`config.mk`:
```
export PLATFORM = asap7
export DESIGN_NAME = emif_buffer_loader
export DESIGN_NICKNAME = d
export VERILOG_FILES = /design/src/rtl/emif_loader_pkg.sv /design/src/rtl/line_lane_mux.sv /design/src/rtl/emif_buffer_loader.sv
export SDC_FILE = /design/constraint.sdc
export NUM_CORES = 1
export LEC_CHECK = 0
export BUFFER_PORTS_ARGS = -buffer_cell BUFx2_ASAP7_75t_R
export CAP_MARGIN = 5
export CORE_ASPECT_RATIO = 0.5
export CORE_UTILIZATION = 57
export CORNER = TC
export CTS_CLUSTER_DIAMETER = 15
export DETAILED_ROUTE_END_ITERATION = 10
export PLACE_DENSITY = 0.85
export SLEW_MARGIN = 15
export SYNTH_ARGS = -nofsm -noshare
export SYNTH_HDL_FRONTEND = slang
export SYNTH_HIERARCHICAL = 1
export SYNTH_MINIMUM_KEEP_SIZE = 0
export SYNTH_SLANG_ARGS = --single-unit
```
`constraint.sdc`:
```
# times in ps, capacitances in fF
create_clock -name clk -period 921 [get_ports clk]
set_input_delay 0 -clock clk [delete_from_list [all_inputs] [get_ports clk]]
set_output_delay 0 -clock clk [all_outputs]
set_load 2 [all_outputs]
```
`src/rtl/emif_loader_pkg.sv`:
```
// ============================================================================
//  Package   : emif_loader_pkg
//  Purpose   : Shared state encoding, default widths and lane helper for the
//              EMIF-to-buffer loader.
//  Revision  : 1.0 - initial release
// ============================================================================
`default_nettype none

package emif_loader_pkg;

    localparam int c_def_emif_addr_w = 12;
    localparam int c_def_emif_data_w = 128;
    localparam int c_def_buf_addr_w  = 8;
    localparam int c_def_buf_data_w  = 16;

    typedef enum logic [1:0] {
        S_IDLE   = 2'd0,
        S_FETCH  = 2'd1,
        S_WRITE  = 2'd2,
        S_FINISH = 2'd3
    } state_t;

    function automatic int lanes(input int emif_w, input int buf_w);
        return emif_w / buf_w;
    endfunction

    function automatic bit lanes_ok(input int emif_w, input int buf_w);
        return (buf_w > 0) && ((emif_w % buf_w) == 0) && (emif_w >= buf_w);
    endfunction

endpackage

`default_nettype wire

```
`src/rtl/line_lane_mux.sv`:
```
// ============================================================================
//  Module    : line_lane_mux
//  Purpose   : Selects one word-wide lane out of a captured EMIF line.
//  Revision  : 1.0 - initial release
// ============================================================================
`default_nettype none

module line_lane_mux #(
    parameter int LINE_W = 128,
    parameter int WORD_W = 16,
    parameter int LANES  = 8,
    parameter int SEL_W  = 3
) (
    input  logic [LINE_W-1:0] i_line,
    input  logic [SEL_W-1:0]  i_sel,
    output logic [WORD_W-1:0] o_word
);

    // Loop form keeps out-of-range selects (non power-of-two lane counts) at zero.
    always_comb begin
        o_word = '0;
        for (int k = 0; k < LANES; k++) begin
            if (i_sel == SEL_W'(k)) begin
                o_word = i_line[k*WORD_W +: WORD_W];
            end
        end
    end

endmodule

`default_nettype wire

```
`src/rtl/emif_buffer_loader.sv`:
```
// ============================================================================
//  Module    : emif_buffer_loader
//  Purpose   : Fetches EMIF lines and unpacks them lane by lane into an input
//              buffer. Define LOADER_CHECKSUM_EN to add the checksum output.
//  Revision  : 1.0 - initial release
// ============================================================================
`default_nettype none

module emif_buffer_loader
    import emif_loader_pkg::*;
#(
    parameter int EMIF_ADDR_W = c_def_emif_addr_w,
    parameter int EMIF_DATA_W = c_def_emif_data_w,
    parameter int BUF_ADDR_W  = c_def_buf_addr_w,
    parameter int BUF_DATA_W  = c_def_buf_data_w
) (
    input  logic                   clk,
    input  logic                   reset,
    input  logic                   start,
    input  logic [EMIF_ADDR_W-1:0] emif_base,
    input  logic [BUF_ADDR_W-1:0]  buf_base,
    input  logic [BUF_ADDR_W:0]    num_words,
    output logic [EMIF_ADDR_W-1:0] emif_address,
    input  logic [EMIF_DATA_W-1:0] emif_dataout,
    output logic                   emif_wen,
    output logic [BUF_ADDR_W-1:0]  buf_addr,
    output logic [BUF_DATA_W-1:0]  buf_datain,
    output logic                   buf_wen,
    output logic                   busy,
    output logic                   done
`ifdef LOADER_CHECKSUM_EN
    ,
    output logic [BUF_DATA_W-1:0]  checksum
`endif
);

    localparam int c_lanes  = lanes(EMIF_DATA_W, BUF_DATA_W);
    localparam int c_lane_w = (c_lanes > 1) ? $clog2(c_lanes) : 1;
    localparam logic [c_lane_w-1:0]   c_last_lane = c_lane_w'(c_lanes - 1);
    localparam logic [BUF_ADDR_W:0]   c_one_left  = (BUF_ADDR_W+1)'(1);

    if (!lanes_ok(EMIF_DATA_W, BUF_DATA_W)) begin : g_width_check
        $error("EMIF_DATA_W must be an integer multiple of BUF_DATA_W");
    end

    state_t                 r_state;
    logic [EMIF_ADDR_W-1:0] r_line_ptr;
    logic [BUF_ADDR_W-1:0]  r_buf_ptr;
    logic [BUF_ADDR_W:0]    r_remaining;
    logic [EMIF_DATA_W-1:0] r_line;
    logic [c_lane_w-1:0]    r_lane;
    logic                   r_buf_wen;
    logic                   r_busy;
    logic                   r_done;
`ifdef LOADER_CHECKSUM_EN
    logic [BUF_DATA_W-1:0]  r_checksum;
`endif

    logic [BUF_DATA_W-1:0]  w_lane_word;

    line_lane_mux #(
        .LINE_W (EMIF_DATA_W),
        .WORD_W (BUF_DATA_W),
        .LANES  (c_lanes),
        .SEL_W  (c_lane_w)
    ) u_lane_mux (
        .i_line (r_line),
        .i_sel  (r_lane),
        .o_word (w_lane_word)
    );

    // The line pointer doubles as the EMIF address, so it holds outside FETCH.
    always_ff @(posedge clk or posedge reset) begin
        if (reset) begin
            r_state     <= S_IDLE;
            r_line_ptr  <= '0;
            r_buf_ptr   <= '0;
            r_remaining <= '0;
            r_line      <= '0;
            r_lane      <= '0;
            r_buf_wen   <= 1'b0;
            r_busy      <= 1'b0;
            r_done      <= 1'b0;
`ifdef LOADER_CHECKSUM_EN
            r_checksum  <= '0;
`endif
        end else begin
            case (r_state)
                S_IDLE: begin
                    r_done <= 1'b0;
                    if (start) begin
                        r_line_ptr  <= emif_base;
                        r_buf_ptr   <= buf_base;
                        r_remaining <= num_words;
                        r_busy      <= 1'b1;
`ifdef LOADER_CHECKSUM_EN
                        r_checksum  <= '0;
`endif
                        if (num_words == '0) begin
                            r_state <= S_FINISH;
                            r_done  <= 1'b1;
                        end else begin
                            r_state <= S_FETCH;
                        end
                    end
                end
                S_FETCH: begin
                    r_line    <= emif_dataout;
                    r_lane    <= '0;
                    r_buf_wen <= 1'b1;
                    r_state   <= S_WRITE;
                end
                S_WRITE: begin
                    r_buf_ptr   <= r_buf_ptr + 1'b1;
                    r_remaining <= r_remaining - 1'b1;
                    r_lane      <= r_lane + 1'b1;
`ifdef LOADER_CHECKSUM_EN
                    r_checksum  <= r_checksum + w_lane_word;
`endif
                    if (r_remaining == c_one_left) begin
                        r_buf_wen <= 1'b0;
                        r_done    <= 1'b1;
                        r_state   <= S_FINISH;
                    end else if (r_lane == c_last_lane) begin
                        r_buf_wen  <= 1'b0;
                        r_line_ptr <= r_line_ptr + 1'b1;
                        r_state    <= S_FETCH;
                    end
                end
                S_FINISH: begin
                    r_done  <= 1'b0;
                    r_busy  <= 1'b0;
                    r_state <= S_IDLE;
                end
                default: begin
                    r_state <= S_IDLE;
                end
            endcase
        end
    end

    assign emif_address = r_line_ptr;
    assign emif_wen     = 1'b0;
    assign buf_addr     = r_buf_ptr;
    assign buf_datain   = w_lane_word;
    assign buf_wen      = r_buf_wen;
    assign busy         = r_busy;
    assign done         = r_done;
`ifdef LOADER_CHECKSUM_EN
    assign checksum     = r_checksum;
`endif

endmodule

`default_nettype wire

```
After elaboration in Yosys (flattened, before gate mapping)
Index checks and enable logic that the tools add are counted.
{ "word_totals": {"latch_bits": 0, "ff_bits": 165, "inputBits": 160, "ramBits": 0, "memories": 0, "mem_bits_ro": 0} }
{ "op_classes": {"reduce_logical": 13, "addsub": 4, "magnitude_cmp": 0, "mux": 31, "n_div": 0, "multipliers": 0, "n_eq_ne": 16, "n_bitwise": 0, "shifts": 0} }
{ "ops": {"columns": ["operator", "n"], "rows": [
  ["$mux W16", 8],
  ["$mux W12", 3],
  ["$pmux W12 S2", 1],
  ["$pmux W9 S2", 1],
  ["$pmux W8 S2", 1],
  ["$add A12 B1 Y12 const B", 1],
  ["$eq A3 B3 Y1 const B", 4],
  ["$reduce_and A2 Y1", 5],
  ["$eq A9 B1 Y1 const B", 1],
  ["$logic_not A9 Y1", 1],
  ["$mux W9", 1],
  ["$sub A9 B1 Y9 const B", 1],
  ["$add A8 B1 Y8 const B", 1],
  ["$mux W2", 4],
  ["$mux W8", 1],
  ["$ne A2 B2 Y1 const B", 4],
  ["$pmux W2 S4", 1],
  ["$eq A3 B2 Y1 const B", 2],
  ["$mux W1", 6],
  ["$pmux W3 S2", 1],
  ["$reduce_bool A2 Y1", 3],
  ["$eq A2 B2 Y1 const B", 2],
  ["$pmux W1 S2", 2],
  ["$reduce_and A4 Y1", 1],
  ["other kinds (8)", 8]
]} }

Logic depth before layout (Yosys ltp)
{ "depth": {"word_depth": 9, "mapped_depth": 7, "ltp_nobuf": 5} }

Cells and area by module
The synthesis kept the hierarchy.
{ "modules_own_cells": {"columns": ["module", "cells_each", "seq_area_each_um2", "area_per_inst_um2", "instances"], "rows": [
  ["emif_buffer_loader", 821, 62.548, 116.771, 1],
  ["line_lane_mux", 175, 0.000, 17.234, 1]
]} }

Worst setup path after synthesis
Ideal clock, no wire load.
{ "synth_path": {"path_kind": "register to register", "startpoint": "register r_line_ptr[0], in the netlist emif_address[0]", "endpoint": "register r_line_ptr[11], in the netlist emif_address[11]", "n_path_buf": 0, "path_stages_with_launch": 6, "t_arrival_ps": 245.0, "synth_period_minus_slack_ps": 273.2, "path_slack_ps": 647.8, "path_cell_list": "DFFASRHQNx1 OR3x1 OR5x1 OR3x1 AO21x1 AOI22x1"} }
{ "synth_via": {"elab_chain_len": 4} }
{ "synth_lines": {"columns": ["item", "line", "rtl"], "rows": [
  ["start, declared", "emif_buffer_loader.sv:47", "logic [EMIF_ADDR_W-1:0] r_line_ptr;"],
  ["start signal, assigned", "emif_buffer_loader.sv:92", "r_line_ptr <= emif_base;"],
  ["start signal, assigned", "emif_buffer_loader.sv:126", "r_line_ptr <= r_line_ptr + 1'b1;"],
  ["$add A12 B1 Y12", "emif_buffer_loader.sv:126", null],
  ["$mux W12", "emif_buffer_loader.sv:124", "end else if (r_lane == c_last_lane) begin"],
  ["$mux W12", "emif_buffer_loader.sv:120", "if (r_remaining == c_one_left) begin"],
  ["$pmux W12 S2", "emif_buffer_loader.sv:88", "case (r_state)"]
]} }
Every way passes these cells. The select of a mux whose other input is x is not followed.
A chain may end at the register's enable or synchronous reset.

Final worst setup path
{ "layout_path": {"startpoint": "register r_state[0]", "endpoint": "register r_line[35]"} }
{ "layout_via": {"elab_chain_len": 1} }
{ "layout_lines": {"columns": ["item", "line", "rtl"], "rows": [
  ["start, declared", "emif_buffer_loader.sv:46", "state_t r_state;"],
  ["start signal, assigned", "emif_buffer_loader.sv:75", "r_state <= S_IDLE;"],
  ["start signal, assigned", "emif_buffer_loader.sv:100", "r_state <= S_FINISH;"],
  ["start signal, assigned", "emif_buffer_loader.sv:103", "r_state <= S_FETCH;"],
  ["$eq A2 B1 Y1", "emif_buffer_loader.sv:88", null],
  ["end signal, assigned", "emif_buffer_loader.sv:108", "r_line <= emif_dataout;"],
  ["end, declared", "emif_buffer_loader.sv:50", "logic [EMIF_DATA_W-1:0] r_line;"]
]} }
Every way passes these cells.

==> results.json <==
{
  "p_int_uw": 382,
  "path_class": "reg -> reg",
  "timing.fmax_ghz": 1.59,
  "start_util_pct": 58.8,
  "arrival_ps": 688,
  "ys_ff_latch": 165,
  "ir_worst_vdd_uv": 2650,
  "num_vias": 15500,
  "critical_path.reg2reg.startpoint": "r_state[0]$_DFFE_PP0P_",
  "cts_resized": 0,
  "cp.required_ps": 980,
  "setup_slack_ps": 291,
  "nNetsFinal": 2077,
  "yosys.area.top_type": "DFFASRHQNx1",
  "drv_cap": 0,
  "synth_comb_area_leader": "compound AO/OA/AOI/OAI gates",
  "syn_to_final_growth_pct": 53.0,
  "setup_violations": 0,
  "power.switching_fraction_pct": 27.6,
  "core_um2": 228,
  "syn-cell-area_um2": 134,
  "synth.area.top_cells": "DFFASRHQNx1 47%, AO21x1 11%, OA21x2 11%, AO32x1 6.2%, INVx1 5.5%",
  "start_kind": "flip-flop",
  "n_fill_cell": 655,
  "maxSlewHeadroom_pct": 8.15,
  "port_buffers": 198,
  "cts-htree-levels": 4,
  "wirelength_um": 5100,
  "syn_inst": 996,
  "track_usage_pct": 14.8,
  "root_buffer": "BUFx8",
  "critPathMaxFanout": 74,
  "synth-adder-area-share_pct": 0,
  "crit_path_max_incr_delay_ps": 163,
  "rsz0062_at_grt": "false",
  "r2r-end": "r_line[35]$_DFFE_PP0P_",
  "final_area_um2": 205,
  "std_cell_rows": 39,
  "avgSynthCellArea_um2": 0.135,
  "synth_simple_gate_area_share_pct": 10.8,
  "p_leak_nw": 164,
  "synth_compound_area_share_pct": 31.8,
  "fin_crit_sh_pct": 68.4,
  "yosys-top-cells-count": "168 x INVx1, 165 x DFFASRHQNx1, 162 x AO21x1, 138 x OA21x2, 72 x BUFx2",
  "worst-path-stages": 5,
  "instances_no_fill": 2007,
  "fp.dieH_um": 12.8,
  "dpl.hpwl_um": 2350,
  "worstSetupEndpoint": "r_line[35]$_DFFE_PP0P_",
  "fp.dieArea_um2": 304,
  "ant_nets": 0,
  "synthDistinctLibCells": 35,
  "ioPinCount": 200,
  "ys_seq_area_share_pct": 46.7,
  "p_switching_uw": 146,
  "worstRegToRegCells": 5,
  "crit_start": "r_state[0]$_DFFE_PP0P_",
  "drt_iter0_markers": 603,
  "async_flop_share_pct": 100,
  "cp_slowest_cell": "NAND2x1",
  "grt_max_degree": 146,
  "drtPass1Iterations": 4,
  "dpl.cell_count": 1359,
  "drc_errors": 0,
  "skew_ps": 7.11,
  "yosysMostFrequentCell": "INVx1",
  "cts_sinks": 165,
  "layout-drive-gt1-share_pct": 56.4,
  "placed_area_um2": 152,
  "path_clk_slew_ps": 14,
  "grt_pass1_wl_um": 5740,
  "synth_ff_type": "DFFASRHQNx1",
  "numCtsBuffers": 17,
  "synth_xor_area_share_pct": 0.239,
  "diodes": 0,
  "clk_latency_ps": 81,
  "p_seq_share_pct": 32.6,
  "wl_per_cell_um": 2.54,
  "tns_ps": 0,
  "path_cells": "INVx3 > NAND2x1 > BUFx6f > OA21x2 > BUFx2",
  "grt_pass1_vias": 11400,
  "power_density_nw_per_um2": 2580,
  "dpl_worst_slack_ps": 368,
  "crit_buf_inv": 3,
  "yosysWarningCount": 33,
  "fin_crit_ps": 630,
  "gp_congestion": 0.583,
  "power_frac_comb_pct": 19.3,
  "crit_family": "buffers and inverters",
  "pwr-share-clk_pct": 48.1,
  "via_per_inst": 7.71,
  "die_w_um": 23.7,
  "hold_ws_ps": 2.49,
  "hold_path_class": "in -> async",
  "synth_top_area_share_pct": 46.7,
  "worst_pin_slew_ps": 294,
  "ff2ff_setup_slack_ps": 291,
  "maxSlewViolCount": 0,
  "endpoint_kind": "flip-flop",
  "overflow": 0,
  "cts_buffer_depth": 2,
  "hold_viol_final": 0,
  "tritoncts": "done",
  "status": "complete, no violations"
}
-- power by group through the flow --
stage / logic [mW] / registers (mW) / clock network (mW)
floorplan: 0.0357 / 0.175 / 0
global placement: 0.0529 / 0.175 / 0
detailed placement: 0.0531 / 0.175 / 0
CTS: 0.0723 / 0.172 / 0.247
global route: 0.105 / 0.172 / 0.258
finish: 0.102 / 0.172 / 0.254
-- worst reg2reg max path, stage delays in order, from the launching register on --
cell and delay (ps):
DFFASRHQNx1 134, INVx3 108, NAND2x1 175, BUFx6f 77, OA21x2 96, BUFx2 19
-- layer usage --
| layer | global-route usage, % | wire length [µm] |
|---|---|---|
| M2 | 32.2 | 1210 |
| M3 | 30.2 | 2600 |
| M4 | 5.59 | 966 |
| M5 | 4.68 | 315 |
| M6 | 0 | 13 |
| M7 | 0 | 0 |
-- worst min path at each step --
stage	cells past startpoint	endpoint	slack [ps]
after floorplan	2	buf_addr[3]$_DFFE_PP0P_	8
after global placement	3	buf_addr[3]$_DFFE_PP0P_	26
after detailed placement	3	buf_addr[3]$_DFFE_PP0P_	27
after CTS	2	r_line[125]$_DFFE_PP0P_	-55
after global routing	5	buf_addr[7]$_DFFE_PP0P_	0.3
final	6	r_line[89]$_DFFE_PP0P_	2
-- metrics by stage --
step                power (mW)  utilization, %
floorplan                0.211               -
global placement         0.227            66.7
detailed placement       0.228            66.7
CTS                      0.491            78.8
global route             0.535            89.9
finish                   0.528            89.9
-- repair_timing --
action / in CTS / in global routing
endpoints found under the hold margin: 267 / 266
hold buffers: 280 / 335
setup buffers: 0 / 0
-- logic make-up (layout without fill, tap and decap cells) --
group                  count (synthesis)  after routing
XOR/XNOR                               2              2
AND/OR/NAND/NOR                      158            158
flip-flops                           165            165
AO/OA/AOI/OAI                        416            416
buffers and inverters                253           1022
other                                  2            166
-- placed cells by master (no fill, tap or decap), types with 16 or more instances in the layout --
cell type,instances
BUFx2,813
INVx1,165
DFFASRHQNx1,165
TIEHIx1,165
AO21x1,162
OA21x2,138
AND2x2,71
AO32x1,71
OR4x1,22
BUFx16f,16
-- area by class of cell --
type,count,area (µm²),share of cell area [%]
tie,166,7.26,3.54
tap,78,2.27,1.11
clock inverter,8,0.729,0.355
multi-input combinational,576,57.4,28.0
clock buffer,23,6.50,3.17
inverter,170,7.55,3.68
sequential,165,62.5,30.5
timing repair buffer,821,60.8,29.6
-- registers in the layout, indices dropped and copies added, names as in the netlist --
register	cells
r_remaining	9
buf_addr	8
r_lane	3
done	1
r_line	128
busy	1
r_state	2
emif_address	12
buf_wen	1
Power figures use the tool's default switching activity.
